This design was run with a modified .lib file in place of the original IHP SG13G2 PDK's. Gate delays, capacitances and power were changed (see the excerpt below), so these are not the results of the original IHP SG13G2. The PDK's .lef, .gds and wire RC files are unchanged.

## src/rtl/cdc_handshake_receiver.sv

```systemverilog
// Destination-side receiver for a toggle req/ack multi-bit CDC transfer.
// Define CDC_HS_RX_FIFO_EN for a 2-entry output FIFO that acks on capture.

module cdc_synchronizer #(
  parameter int DATA_WIDTH   = 1,
  parameter int SYNC_TIMES   = 3,
  parameter int SMOOTH_TIMES = 1
) (
  input  logic                  clk,
  input  logic [DATA_WIDTH-1:0] din,
  output logic [DATA_WIDTH-1:0] dout
);
  localparam int DEPTH = SYNC_TIMES + SMOOTH_TIMES;

  // No reset on purpose: the receiver's INIT state waits for this chain to flush.
  logic [DATA_WIDTH-1:0] chain [DEPTH];

  always_ff @(posedge clk) begin
    chain[0] <= din;
    for (int i = 1; i < DEPTH; i++) chain[i] <= chain[i-1];
  end

  assign dout = chain[DEPTH-1];
endmodule

module cdc_handshake_receiver #(
  parameter int DATA_WIDTH    = 8,
  parameter int SYNC_TIMES    = 3,
  parameter int SETTLE_CYCLES = 2
) (
  input  logic                  clk,
  input  logic                  reset_n,
  input  logic                  req_toggle,
  input  logic [DATA_WIDTH-1:0] data_in,
  output logic                  ack_toggle,
  output logic [DATA_WIDTH-1:0] out_data,
  output logic                  out_valid,
  input  logic                  out_ready,
  output logic                  busy,
  output logic                  proto_err,
  output logic [1:0]            dbg_state
);
  typedef enum logic [1:0] {
    S_INIT   = 2'd0,
    S_IDLE   = 2'd1,
    S_SETTLE = 2'd2,
    S_HOLD   = 2'd3
  } state_t;

  localparam int CNT_MAX = (SYNC_TIMES + 1 > 15) ? SYNC_TIMES + 1 : 15;
  localparam int CNT_W   = $clog2(CNT_MAX + 1);
  localparam logic [CNT_W-1:0] INIT_LAST   = CNT_W'(SYNC_TIMES + 1);
  localparam logic [CNT_W-1:0] SETTLE_LAST = CNT_W'((SETTLE_CYCLES > 0) ? SETTLE_CYCLES - 1 : 0);

  state_t           state, state_nxt;
  logic [CNT_W-1:0] cnt, cnt_nxt;
  logic             req_sync_raw, req_sync, last_req, req_change;
  logic             capture, load_last, accept, can_start, err_set;

  cdc_synchronizer #(
    .DATA_WIDTH  (1),
    .SYNC_TIMES  (SYNC_TIMES),
    .SMOOTH_TIMES(1)
  ) u_req_sync (
    .clk (clk),
    .din (req_toggle),
    .dout(req_sync_raw)
  );

  // Edge-detect register; flushed by INIT after reset, so it carries no reset.
  always_ff @(posedge clk) req_sync <= req_sync_raw;

  assign req_change = (req_sync != last_req);
  // out_valid/out_ready: a word moves at a posedge where both are high;
  // out_data is stable for as long as out_valid is high.
  assign accept     = out_valid & out_ready;

`ifdef CDC_HS_RX_FIFO_EN
  localparam state_t CAP_STATE = S_IDLE;

  logic [DATA_WIDTH-1:0] fifo_mem [2];
  logic                  wr_ptr, rd_ptr;
  logic [1:0]            fifo_cnt;

  assign can_start = (fifo_cnt != 2'd2);
  // A second toggle before the capture edge (which is the ack) cancels the first.
  assign err_set   = (state == S_SETTLE) && !req_change;
  assign out_valid = (fifo_cnt != 2'd0);
  assign out_data  = fifo_mem[rd_ptr];

  always_ff @(posedge clk or negedge reset_n) begin
    if (!reset_n) begin
      fifo_mem[0] <= '0;
      fifo_mem[1] <= '0;
      wr_ptr      <= 1'b0;
      rd_ptr      <= 1'b0;
      fifo_cnt    <= 2'd0;
      ack_toggle  <= 1'b0;
    end else begin
      if (capture) begin
        fifo_mem[wr_ptr] <= data_in;
        wr_ptr           <= ~wr_ptr;
        ack_toggle       <= ~ack_toggle;
      end
      if (accept) rd_ptr <= ~rd_ptr;
      case ({capture, accept})
        2'b10:   fifo_cnt <= fifo_cnt + 2'd1;
        2'b01:   fifo_cnt <= fifo_cnt - 2'd1;
        default: fifo_cnt <= fifo_cnt;
      endcase
    end
  end
`else
  localparam state_t CAP_STATE = S_HOLD;

  assign can_start = 1'b1;
  assign err_set   = (state == S_HOLD) && req_change;

  always_ff @(posedge clk or negedge reset_n) begin
    if (!reset_n) begin
      out_data   <= '0;
      out_valid  <= 1'b0;
      ack_toggle <= 1'b0;
    end else if (capture) begin
      out_data  <= data_in;
      out_valid <= 1'b1;
    end else if (accept) begin
      out_valid  <= 1'b0;
      ack_toggle <= ~ack_toggle;
    end
  end
`endif

  always_comb begin
    state_nxt = state;
    cnt_nxt   = cnt;
    capture   = 1'b0;
    load_last = 1'b0;
    case (state)
      S_INIT: begin
        if (cnt == INIT_LAST) begin
          load_last = 1'b1;
          cnt_nxt   = '0;
          state_nxt = S_IDLE;
        end else begin
          cnt_nxt = cnt + CNT_W'(1);
        end
      end
      S_IDLE: begin
        if (req_change && can_start) begin
          if (SETTLE_CYCLES == 0) begin
            capture   = 1'b1;
            state_nxt = CAP_STATE;
          end else begin
            cnt_nxt   = '0;
            state_nxt = S_SETTLE;
          end
        end
      end
      S_SETTLE: begin
        if (cnt == SETTLE_LAST) begin
          capture   = 1'b1;
          cnt_nxt   = '0;
          state_nxt = CAP_STATE;
        end else begin
          cnt_nxt = cnt + CNT_W'(1);
        end
      end
      S_HOLD: begin
        if (accept) state_nxt = S_IDLE;
      end
      default: state_nxt = S_INIT;
    endcase
  end

  always_ff @(posedge clk or negedge reset_n) begin
    if (!reset_n) begin
      state     <= S_INIT;
      cnt       <= '0;
      last_req  <= 1'b0;
      proto_err <= 1'b0;
    end else begin
      state <= state_nxt;
      cnt   <= cnt_nxt;
      if (load_last || capture) last_req <= req_sync;
      if (err_set) proto_err <= 1'b1;
    end
  end

  assign busy      = (state != S_IDLE) || out_valid;
  assign dbg_state = state;
endmodule
```

## config.mk

```make
export PLATFORM = ihp-sg13g2
export DESIGN_NAME = cdc_handshake_receiver
export DESIGN_NICKNAME = d
export VERILOG_FILES = /design/src/rtl/cdc_handshake_receiver.sv
export SDC_FILE = /design/constraint.sdc
export NUM_CORES = 1
export LEC_CHECK = 0
export BUFFER_PORTS_ARGS = -buffer_cell sg13g2_buf_2
export CELL_PAD_IN_SITES_DETAIL_PLACEMENT = 1
export CELL_PAD_IN_SITES_GLOBAL_PLACEMENT = 1
export CORE_MARGIN = 24
export CORE_UTILIZATION = 45
export CTS_BUF_LIST = sg13g2_buf_16
export DETAILED_ROUTE_END_ITERATION = 16
export LIB_FILES = /design/modified/sg13g2_stdcell_typ_1p20V_25C.lib
export PLACE_DENSITY_LB_ADDON = 0.2
export RECOVER_POWER = 100
export SYNTH_ARGS = -nofsm -noshare
export SYNTH_HDL_FRONTEND = slang
export SYNTH_SLANG_ARGS = --single-unit
```

## constraint.sdc

```tcl
create_clock -name clk -period 2.1 [get_ports clk]
set_clock_uncertainty 0.15 [all_clocks]
set_input_delay 0.42 -clock clk [delete_from_list [all_inputs] [get_ports clk]]
set_output_delay 0.42 -clock clk [all_outputs]
set_load 0.02 [all_outputs]
```

## ihp-sg13g2_excerpts/config.mk

```make
# Some lines of ihp-sg13g2/config.mk
# A value set with ?= is a default, which the design's own settings replace.
export DONT_USE_CELLS += \
sg13g2_lgcp_1 \
sg13g2_sighold \
sg13g2_slgcp_1 \
sg13g2_dfrbp_2
export CORE_MARGIN ?= 17.5
export PLACE_DENSITY ?= 0.65
export MIN_ROUTING_LAYER    ?= Metal2
export MAX_ROUTING_LAYER    ?= Metal5
```

## ihp-sg13g2_excerpts/tech.lef

```lef
# Some lines of ihp-sg13g2/lef/sg13g2_tech.lef
LAYER Metal2
  TYPE ROUTING ;
  DIRECTION VERTICAL ;
  PITCH 0.48 ;
  WIDTH 0.20 ;
END Metal2
LAYER Metal3
  TYPE ROUTING ;
  DIRECTION HORIZONTAL ;
  PITCH 0.42 ;
  WIDTH 0.20 ;
END Metal3
LAYER Metal4
  TYPE ROUTING ;
  DIRECTION VERTICAL ;
  PITCH 0.48 ;
  WIDTH 0.20 ;
END Metal4
LAYER Metal5
  TYPE ROUTING ;
  DIRECTION HORIZONTAL ;
  PITCH 0.42 ;
  WIDTH 0.20 ;
END Metal5
# Some lines of ihp-sg13g2/lef/sg13g2_stdcell.lef
SITE CoreSite
  CLASS CORE ;
  SIZE 0.48 BY 3.78 ;
END CoreSite
```

## ihp-sg13g2_excerpts/setRC.tcl

```tcl
# Some lines of ihp-sg13g2/setRC.tcl
# Resistance in kohm and capacitance in pF, per um of wire. Final timing uses extracted values instead.
set_layer_rc -layer Metal2 -resistance 2.53519E-03 -capacitance 1.69121E-04
set_layer_rc -layer Metal3 -resistance 1.54329E-03 -capacitance 1.82832E-04
set_layer_rc -layer Metal4 -resistance 6.31424E-04 -capacitance 1.66454E-04
set_layer_rc -layer Metal5 -resistance 6.84051E-04 -capacitance 8.57431E-05
set_wire_rc -signal -resistance 2.07259E-03 -capacitance 1.73072E-04
set_wire_rc -clock -resistance 2.48603E-03 -capacitance 1.44812E-04
```

## ihp-sg13g2_excerpts/modified/cells.lib

```liberty
/* modified .lib: these are not the original PDK's values */
/* An excerpt, not the whole library; the values are the modified ones that the flow read. It holds,
   for a selection of cell families, the type with the most instances after synthesis. It also
   covers part of the worst setup path after layout. Some of that path's arcs have their delay
   table, with only the index points near the path's slews and loads. Of an arc's conditions, only
   those that set its delay on the path are kept. Further tables are examples, with their first few
   index points only. Everything else is left out. */
/* /design/modified/sg13g2_stdcell_typ_1p20V_25C.lib (modified) */
library (sg13g2_stdcell_typ_1p20V_25C) {
  delay_model : table_lookup;
  capacitive_load_unit (1,pf);
  leakage_power_unit : "1pW";
  time_unit : "1ns";
  voltage_unit : "1V";
  input_threshold_pct_fall : 50;
  input_threshold_pct_rise : 50;
  nom_voltage : 1.2;
  output_threshold_pct_fall : 50;
  output_threshold_pct_rise : 50;
  slew_lower_threshold_pct_fall : 20;
  slew_lower_threshold_pct_rise : 20;
  slew_upper_threshold_pct_fall : 80;
  slew_upper_threshold_pct_rise : 80;
  power_lut_template (POWER_7x7ds1) {
    variable_1 : input_transition_time;
    variable_2 : total_output_net_capacitance;
  }
  lu_table_template (TIMING_DELAY_7x7ds1) {
    variable_1 : input_net_transition;
    variable_2 : total_output_net_capacitance;
  }
  power_lut_template (passive_POWER_7x1ds1) {
    variable_1 : input_transition_time;
  }
  cell (sg13g2_a21oi_1) {
    area : 9.072;
    cell_leakage_power : 184.308;
    pin (Y) {
      direction : "output";
      function : "!((A1*A2)+B1)";
      timing () {
        related_pin : "A1";
        timing_sense : negative_unate;
        timing_type : combinational;
        cell_rise (TIMING_DELAY_7x7ds1) {
          index_1 ("0.0186, 0.0966");
          index_2 ("0.001, 0.0234, 0.039");
          values ( \
            "0.0398737, 0.151898, 0.228426", \
            "0.0617506, 0.179488, 0.256376" \
          );
        }
      }
    }
    pin (A1) {
      direction : "input";
      capacitance : 0.00220016;
      rise_capacitance : 0.00217972;
      fall_capacitance : 0.0022206;
    }
    pin (A2) {
      direction : "input";
      capacitance : 0.00222613;
      rise_capacitance : 0.00225995;
      fall_capacitance : 0.00219231;
    }
    pin (B1) {
      direction : "input";
      capacitance : 0.00210115;
      rise_capacitance : 0.00215262;
      fall_capacitance : 0.00204969;
    }
  }
  cell (sg13g2_buf_1) {
    area : 7.2576;
    cell_leakage_power : 197.467;
    pin (X) {
      direction : "output";
      function : "A";
      timing () {
        related_pin : "A";
        timing_sense : positive_unate;
        timing_type : combinational;
        cell_fall (TIMING_DELAY_7x7ds1) {
          index_1 ("0.0966, 0.174, 0.3294");
          index_2 ("0.039, 0.0648, 0.108");
          values ( \
            "0.146981, 0.194656, 0.274327", \
            "0.164773, 0.212575, 0.292215", \
            "0.190528, 0.238383, 0.318049" \
          );
        }
      }
    }
    pin (A) {
      direction : "input";
      capacitance : 0.00178808;
      rise_capacitance : 0.00181126;
      fall_capacitance : 0.0017649;
    }
  }
  cell (sg13g2_dfrbpq_1) {
    area : 48.9888;
    cell_leakage_power : 852.562;
    pin (Q) {
      direction : "output";
      function : "IQ";
      timing () {
        related_pin : "CLK";
        timing_sense : non_unate;
        timing_type : rising_edge;
        cell_fall (TIMING_DELAY_7x7ds1) {
          index_1 ("0.0186, 0.0966, 0.174");
          index_2 ("0.0234, 0.039, 0.0648");
          values ( \
            "0.246759, 0.287603, 0.355014", \
            "0.291287, 0.332292, 0.399667", \
            "0.321086, 0.362046, 0.429401" \
          );
        }
      }
    }
    pin (CLK) {
      direction : "input";
      capacitance : 0.00254811;
      rise_capacitance : 0.0027318;
      fall_capacitance : 0.00233379;
      internal_power () {
        rise_power (passive_POWER_7x1ds1) {
          index_1 ("0.0186, 0.0966, 0.174");
          values ( \
            "0.0132562, 0.0127926, 0.0128243" \
          );
        }
      }
    }
    pin (D) {
      direction : "input";
      capacitance : 0.00130605;
      rise_capacitance : 0.00129677;
      fall_capacitance : 0.00131534;
    }
    pin (RESET_B) {
      direction : "input";
      capacitance : 0.00467973;
      rise_capacitance : 0.00468886;
      fall_capacitance : 0.00467211;
    }
    ff (IQ,IQN) {
      clear : "RESET_B'";
      clocked_on : "CLK";
      next_state : "D";
    }
  }
  cell (sg13g2_inv_1) {
    area : 5.4432;
    cell_leakage_power : 114.666;
    pin (Y) {
      direction : "output";
      function : "!(A)";
      timing () {
        related_pin : "A";
        timing_sense : negative_unate;
        timing_type : combinational;
        cell_rise (TIMING_DELAY_7x7ds1) {
          index_1 ("0.0186, 0.0966, 0.174");
          index_2 ("0.001, 0.0234");
          values ( \
            "0.0269398, 0.111215", \
            "0.0521818, 0.166866", \
            "0.0647917, 0.210949" \
          );
        }
      }
    }
    pin (A) {
      direction : "input";
      capacitance : 0.00209324;
      rise_capacitance : 0.00213102;
      fall_capacitance : 0.00205547;
    }
  }
  cell (sg13g2_mux2_1) {
    area : 18.144;
    cell_leakage_power : 364.582;
    pin (X) {
      direction : "output";
      function : "(!S*A0)+(S*A1)";
      timing () {
        related_pin : "S";
        timing_sense : negative_unate;
        timing_type : combinational;
        when : "(A0 * !A1)";
        cell_rise (TIMING_DELAY_7x7ds1) {
          index_1 ("0.0966, 0.174");
          index_2 ("0.001, 0.0234");
          values ( \
            "0.202454, 0.296764", \
            "0.230619, 0.324894" \
          );
        }
      }
      internal_power () {
        related_pin : "S";
        rise_power (POWER_7x7ds1) {
          index_1 ("0.0186, 0.0966");
          index_2 ("0.001, 0.0234");
          values ( \
            "0.00726142, 0.0075659", \
            "0.00718834, 0.00747738" \
          );
        }
      }
    }
    pin (A0) {
      direction : "input";
      capacitance : 0.00186297;
      rise_capacitance : 0.00189142;
      fall_capacitance : 0.00183451;
    }
    pin (A1) {
      direction : "input";
      capacitance : 0.00193269;
      rise_capacitance : 0.00196102;
      fall_capacitance : 0.00190435;
    }
    pin (S) {
      direction : "input";
      capacitance : 0.00338371;
      rise_capacitance : 0.00341472;
      fall_capacitance : 0.0033527;
    }
  }
  cell (sg13g2_nand3_1) {
    area : 9.072;
    cell_leakage_power : 124.674;
    pin (Y) {
      direction : "output";
      function : "!(A*B*C)";
      timing () {
        related_pin : "C";
        timing_sense : negative_unate;
        timing_type : combinational;
        cell_fall (TIMING_DELAY_7x7ds1) {
          index_1 ("0.0966, 0.174, 0.3294");
          index_2 ("0.001, 0.0234");
          values ( \
            "0.081235, 0.219288", \
            "0.0978912, 0.245179", \
            "0.120784, 0.28952" \
          );
        }
      }
      internal_power () {
        related_pin : "C";
        rise_power (POWER_7x7ds1) {
          index_1 ("0.0186, 0.0966, 0.174");
          index_2 ("0.001, 0.0234, 0.039");
          values ( \
            "0.00225852, 0.00226996, 0.00223192", \
            "0.00205463, 0.0021675, 0.00216194", \
            "0.00211215, 0.00211334, 0.00214386" \
          );
        }
      }
    }
    pin (A) {
      direction : "input";
      capacitance : 0.002563;
      rise_capacitance : 0.00259501;
      fall_capacitance : 0.00253098;
    }
    pin (B) {
      direction : "input";
      capacitance : 0.00267845;
      rise_capacitance : 0.00277227;
      fall_capacitance : 0.00258462;
    }
    pin (C) {
      direction : "input";
      capacitance : 0.00265146;
      rise_capacitance : 0.00275922;
      fall_capacitance : 0.0025437;
    }
  }
  cell (sg13g2_nor2_1) {
    area : 7.2576;
    cell_leakage_power : 100.337;
    pin (Y) {
      direction : "output";
      function : "!(A+B)";
    }
    pin (A) {
      direction : "input";
      capacitance : 0.00273661;
      rise_capacitance : 0.00271096;
      fall_capacitance : 0.00276226;
    }
    pin (B) {
      direction : "input";
      capacitance : 0.00262715;
      rise_capacitance : 0.00269349;
      fall_capacitance : 0.00256081;
    }
  }
  cell (sg13g2_nor3_2) {
    area : 16.3296;
    pin (Y) {
      direction : "output";
      function : "!(A+B+C)";
      timing () {
        related_pin : "B";
        timing_sense : negative_unate;
        timing_type : combinational;
        cell_rise (TIMING_DELAY_7x7ds1) {
          index_1 ("0.0966, 0.174, 0.3294");
          index_2 ("0.001, 0.0468");
          values ( \
            "0.06961, 0.232821", \
            "0.0809679, 0.253246", \
            "0.0950173, 0.292247" \
          );
        }
      }
    }
    pin (A) {
      direction : "input";
      capacitance : 0.00518372;
      rise_capacitance : 0.00512452;
      fall_capacitance : 0.00524292;
    }
    pin (B) {
      direction : "input";
      capacitance : 0.00517662;
      rise_capacitance : 0.00517513;
      fall_capacitance : 0.0051781;
    }
    pin (C) {
      direction : "input";
      capacitance : 0.00501466;
      rise_capacitance : 0.00516884;
      fall_capacitance : 0.00486049;
    }
  }
  cell (sg13g2_o21ai_1) {
    area : 9.072;
    cell_leakage_power : 182.362;
    pin (Y) {
      direction : "output";
      function : "!((A1+A2)*B1)";
      timing () {
        related_pin : "A1";
        timing_sense : negative_unate;
        timing_type : combinational;
        cell_rise (TIMING_DELAY_7x7ds1) {
          index_1 ("0.0186, 0.0966");
          index_2 ("0.001, 0.0234");
          values ( \
            "0.0574837, 0.192319", \
            "0.0819995, 0.220188" \
          );
        }
      }
    }
    pin (A1) {
      direction : "input";
      capacitance : 0.00225894;
      rise_capacitance : 0.002321;
      fall_capacitance : 0.00219688;
    }
    pin (A2) {
      direction : "input";
      capacitance : 0.0022382;
      rise_capacitance : 0.00236345;
      fall_capacitance : 0.00211295;
    }
    pin (B1) {
      direction : "input";
      capacitance : 0.00215045;
      rise_capacitance : 0.00221075;
      fall_capacitance : 0.00209016;
    }
  }
  cell (sg13g2_tiehi) {
    area : 7.2576;
    cell_leakage_power : 105.1;
    pin (L_HI) {
      direction : "output";
      function : "1";
    }
  }
  cell (sg13g2_xor2_1) {
    area : 14.5152;
    cell_leakage_power : 275.377;
    pin (X) {
      direction : "output";
      function : "(A^B)";
      timing () {
        related_pin : "A";
        timing_sense : non_unate;
        timing_type : combinational;
        cell_rise (TIMING_DELAY_7x7ds1) {
          index_1 ("0.0186, 0.0966");
          index_2 ("0.001, 0.0234");
          values ( \
            "0.0804549, 0.261214", \
            "0.119655, 0.306561" \
          );
        }
      }
    }
    pin (A) {
      direction : "input";
      capacitance : 0.00419405;
      rise_capacitance : 0.00424396;
      fall_capacitance : 0.00414412;
    }
    pin (B) {
      direction : "input";
      capacitance : 0.003749;
      rise_capacitance : 0.00380824;
      fall_capacitance : 0.00368975;
    }
  }
}
```

The following results are with the modified .lib, not the original.
# ---- The excerpt's cells in the synthesized netlist
# cell count area_um2
set synth_cell_usage {}
lappend synth_cell_usage {dfrbpq_1 23 1126.7}
lappend synth_cell_usage {mux2_1 9 163.3}
lappend synth_cell_usage {nand3_1 8 72.6}
lappend synth_cell_usage {a21oi_1 5 45.4}
lappend synth_cell_usage {o21ai_1 4 36.3}
lappend synth_cell_usage {xor2_1 3 43.5}
lappend synth_cell_usage {nor2_1 3 21.8}
lappend synth_cell_usage {inv_1 3 16.3}
lappend synth_cell_usage {buf_1 2 14.5}
lappend synth_cell_usage {nor3_2 1 16.3}
lappend synth_cell_usage {tiehi 1 7.3}
lappend synth_cell_usage {{other types (7)} 17 168.7}
lappend synth_cell_usage {total 79 1732.7}

# ---- Slew, load and delay along the final worst setup path
# With extracted wires. A load is pins plus wire; the timer also models wire resistance, so a delay can differ from the table's value at that load.
dict set report layout_launch {
  kind {flip-flop to flip-flop}
  launch_clk_at_ns 0.1036
}
# cell pins edge_in_out wire_delay_in_ns input_transition_ns output_load_pF arc_delay_ns
set layout_arcs {}
lappend layout_arcs {dfrbpq_1 CLK->Q rise->fall 0.0000 0.0172 0.0341 0.2736}
lappend layout_arcs {nor3_2 B->Y fall->rise 0.0005 0.1294 0.0138 0.1209}
lappend layout_arcs {nand3_1 C->Y rise->fall 0.0001 0.0981 0.0171 0.1810}
lappend layout_arcs {buf_1 A->X fall->fall 0.0001 0.1636 0.0402 0.1642}
lappend layout_arcs {mux2_1 S->X fall->rise 0.0006 0.1080 0.0043 0.2205}
dict set report layout_capture {
  arrival_ns 1.0652
  required_ns 1.9085
  setup_slack_ns 0.8433
}

The following results are with the modified .lib, not the original.
==> summary.txt <==
STA
  • Number of max-fanout violations in the final report: 0
  • Final period demand of the worst path: 1260 ps
  • Setup TNS Final: 0 ps
  • Final Hold Vio Count: 0
  • Crit share post-route: 59.8%
  • RSZ-0062 raised after global routing: no
  • Worst slew margin: 90.6%
  • Fmax: 0.796 GHz
  • Pins over their slew limit: 0
  • Final number of setup-violating endpoints: 0
  • Slew @ Worst Pin: 236 ps

Global route
  • Largest net degree at the start of global routing: 9
  • All-Layer GR Usage: 4.06%
  • Gr ovfl total: 0
  • First-pass GRT wire length: 5.16 mm
  • Vias in the first global route: 761
  • Initial antenna violation count: 0

Hold path
  • Worst hold start: u_req_sync.chain[3]
  • Hold Path End: req_sync
  • WHS Path Cells: 0
  • Worst min-delay path class: reg -> reg

Die
  • Core area: 3510 sq um
  • Ports: 26
  • Die Ht: 110 microns
  • # rows: 15
  • Die area: 12100 sq um
  • Die width: 110 microns
  • Initial Utilization: 49.4%
  • Well Taps: 0

Route
  • TritonRoute pass-1 iters: 4
  • Final ANT Viol Nets: 0
  • Via/cell ratio: 5.84
  • DRC violations left: 0
  • WL per Instance: 28.2 microns
  • Via count of the routed design: 678
  • 1st-iter DRT viols: 57
  • Post-Route WL: 3.27 mm

Logic synthesis
  • Post-synth top flop: dfrbpq_1
  • Area leader, netlist: dfrbpq_1
  • Synth unique cells: 18
  • Top cells by area, synth: dfrbpq_1 (65%), mux2_1 (9.4%), nand3_1 (4.2%), a21oi_1 (2.6%), nand2_1 (2.5%)
  • Share of the synthesized area in the top cell type: 65.0%
  • Mapped Area: 1730 sq um
  • Most common cell in the netlist: dfrbpq_1
  • Post-synthesis sequential element count: 23
  • Synth warn: 1
  • Syn avg cell area: 21.9 sq um
  • Cells after synthesis: 79
  • Synth top cells by count: dfrbpq_1 (23), mux2_1 (9), nand3_1 (8)
  • Sequential fraction of the synthesis area: 65.0%

Clocking
  • Cts repair resizes: 0
  • CTS root buffer: buf_16
  • CTS tree: built
  • Worst-path clk slew: 20 ps
  • Clock sink total: 23
  • H-Tree Depth: 2
  • Clk Latency, worst-skew pair: 100 ps
  • Setup bufs post-CTS: 0
  • CTS max path bufs: 2
  • Hold bufs inserted after CTS: 0
  • TritonCTS buffer count: 5

Critical path
  • Critical path peak fanout: 8
  • Worst EP required: 1910 ps
  • Worst Reg-to-Reg Cells: 4
  • Critical path endpoint category: flop
  • Critical path arrival: 1070 ps
  • RR Startpoint: cnt[1]
  • Startpoint types: flop
  • Reg-to-reg setup timing slack: 840 ps
  • Critical path class: reg -> reg
  • Worst reg2reg endpoint: out_data[0]

Placed design
  • HPWL Detailed: 2.57 mm
  • GP Congestion: 0.504
  • Placed cells: 110
  • I/O Buffers: 25

Power
  • Power density over cell area: 890 nW/um^2
  • VDD IR-drop max: 0.00539 V
  • Leakage: 150 nW

Final layout
  • Nets: 129
  • Post-Layout Cell Count: 116
  • Fraction of layout cells with a size suffix above 1: 13.8%
  • Layout area overhead: 27.0%
  • Ant. Diodes: 0

Flow run
  • Max Cap Violations: 0

Status
  • Status: complete, no violations
through the flow:
stage	util [%]	hold WS (ps)	cell area (sq um)	power [W]	setup slack (ps)
floorplan	-	67.2	1760	0.00132	896
global placement	56.8	68.8	2000	0.00147	900
detailed placement	56.8	72.4	2000	0.00150	848
CTS	63.5	78.0	2230	0.00200	840
global route	62.7	83.4	2200	0.00205	749
finish	62.7	75.1	2200	0.00196	843
how the worst max path moves through the flow:
| stage | cells after the start | to | start |
|---|---|---|---|
| final | 4 | out_data[0] | cnt[1] |
| after global routing | 4 | out_data[0] | cnt[0] |
| after CTS | 4 | out_data[0] | cnt[0] |
| after detailed placement | 4 | out_data[1] | cnt[0] |
| after global placement | 4 | out_data[5] | cnt[0] |
| after floorplan | 2 | busy | dbg_state[0] |
flip-flops by register name, summed over array words and instances, names as in the netlist:
name              count
req_sync              1
out_valid             1
dbg_state             2
out_data              8
last_req              1
ack_toggle            1
proto_err             1
cnt                   4
u_req_sync.chain      4
metal layers:
layer   up-vias  wire length, microns  GRT usage, %
Metal4        0                    24             0
Metal1      356                     -             -
Metal3        8                  1470          6.09
Metal2      314                  1780          10.7
Metal5        -                     0             0
placed cells by master (no fill, tap or decap), drive strengths merged:
cell type,instances
a21oi,5
a22oi,1
buf,35
dfrbpq,23
inv,4
mux2,9
nand2,6
nand2b,3
nand3,8
nand3b,2
nor2,3
nor2b,2
nor3,1
o21ai,4
tiehi,5
xnor2,2
xor2,3
report_power, final:
part,switching (W),internal [W]
combinational,0.000219,0.000181
clock,0.000112,0.000382
sequential,0.0000807,0.000984
area by class of cell:
class | count | area [sq um]
clock buffer | 5 | 227
clock inverter | 1 | 5.44
fill | 215 | 1310
inverter | 3 | 16.3
multi-input combinational | 49 | 553
sequential | 23 | 1130
tie | 5 | 36.3
timing repair buffer | 30 | 236
worst max-delay path, stage by stage (launching register included):
cell and delay (ps):
dfrbpq_1 270, nor3_2 120, nand3_1 180, buf_1 160, mux2_1 220
cells by family (layout without fill, tap and decap cells):
logic type      count (synthesis)  in the layout  share of synthesized area [%]
simple gates                   25             25                           13.0
flops                          23             23                           65.0
compound gates                 10             10                           5.34
mux                             9              9                           9.42
buf+inv                         6             39                           2.62
xor+xnor                        5              5                           4.19
other cells                     1              5                          0.419
No activity file was read; power rests on OpenSTA's default activity.
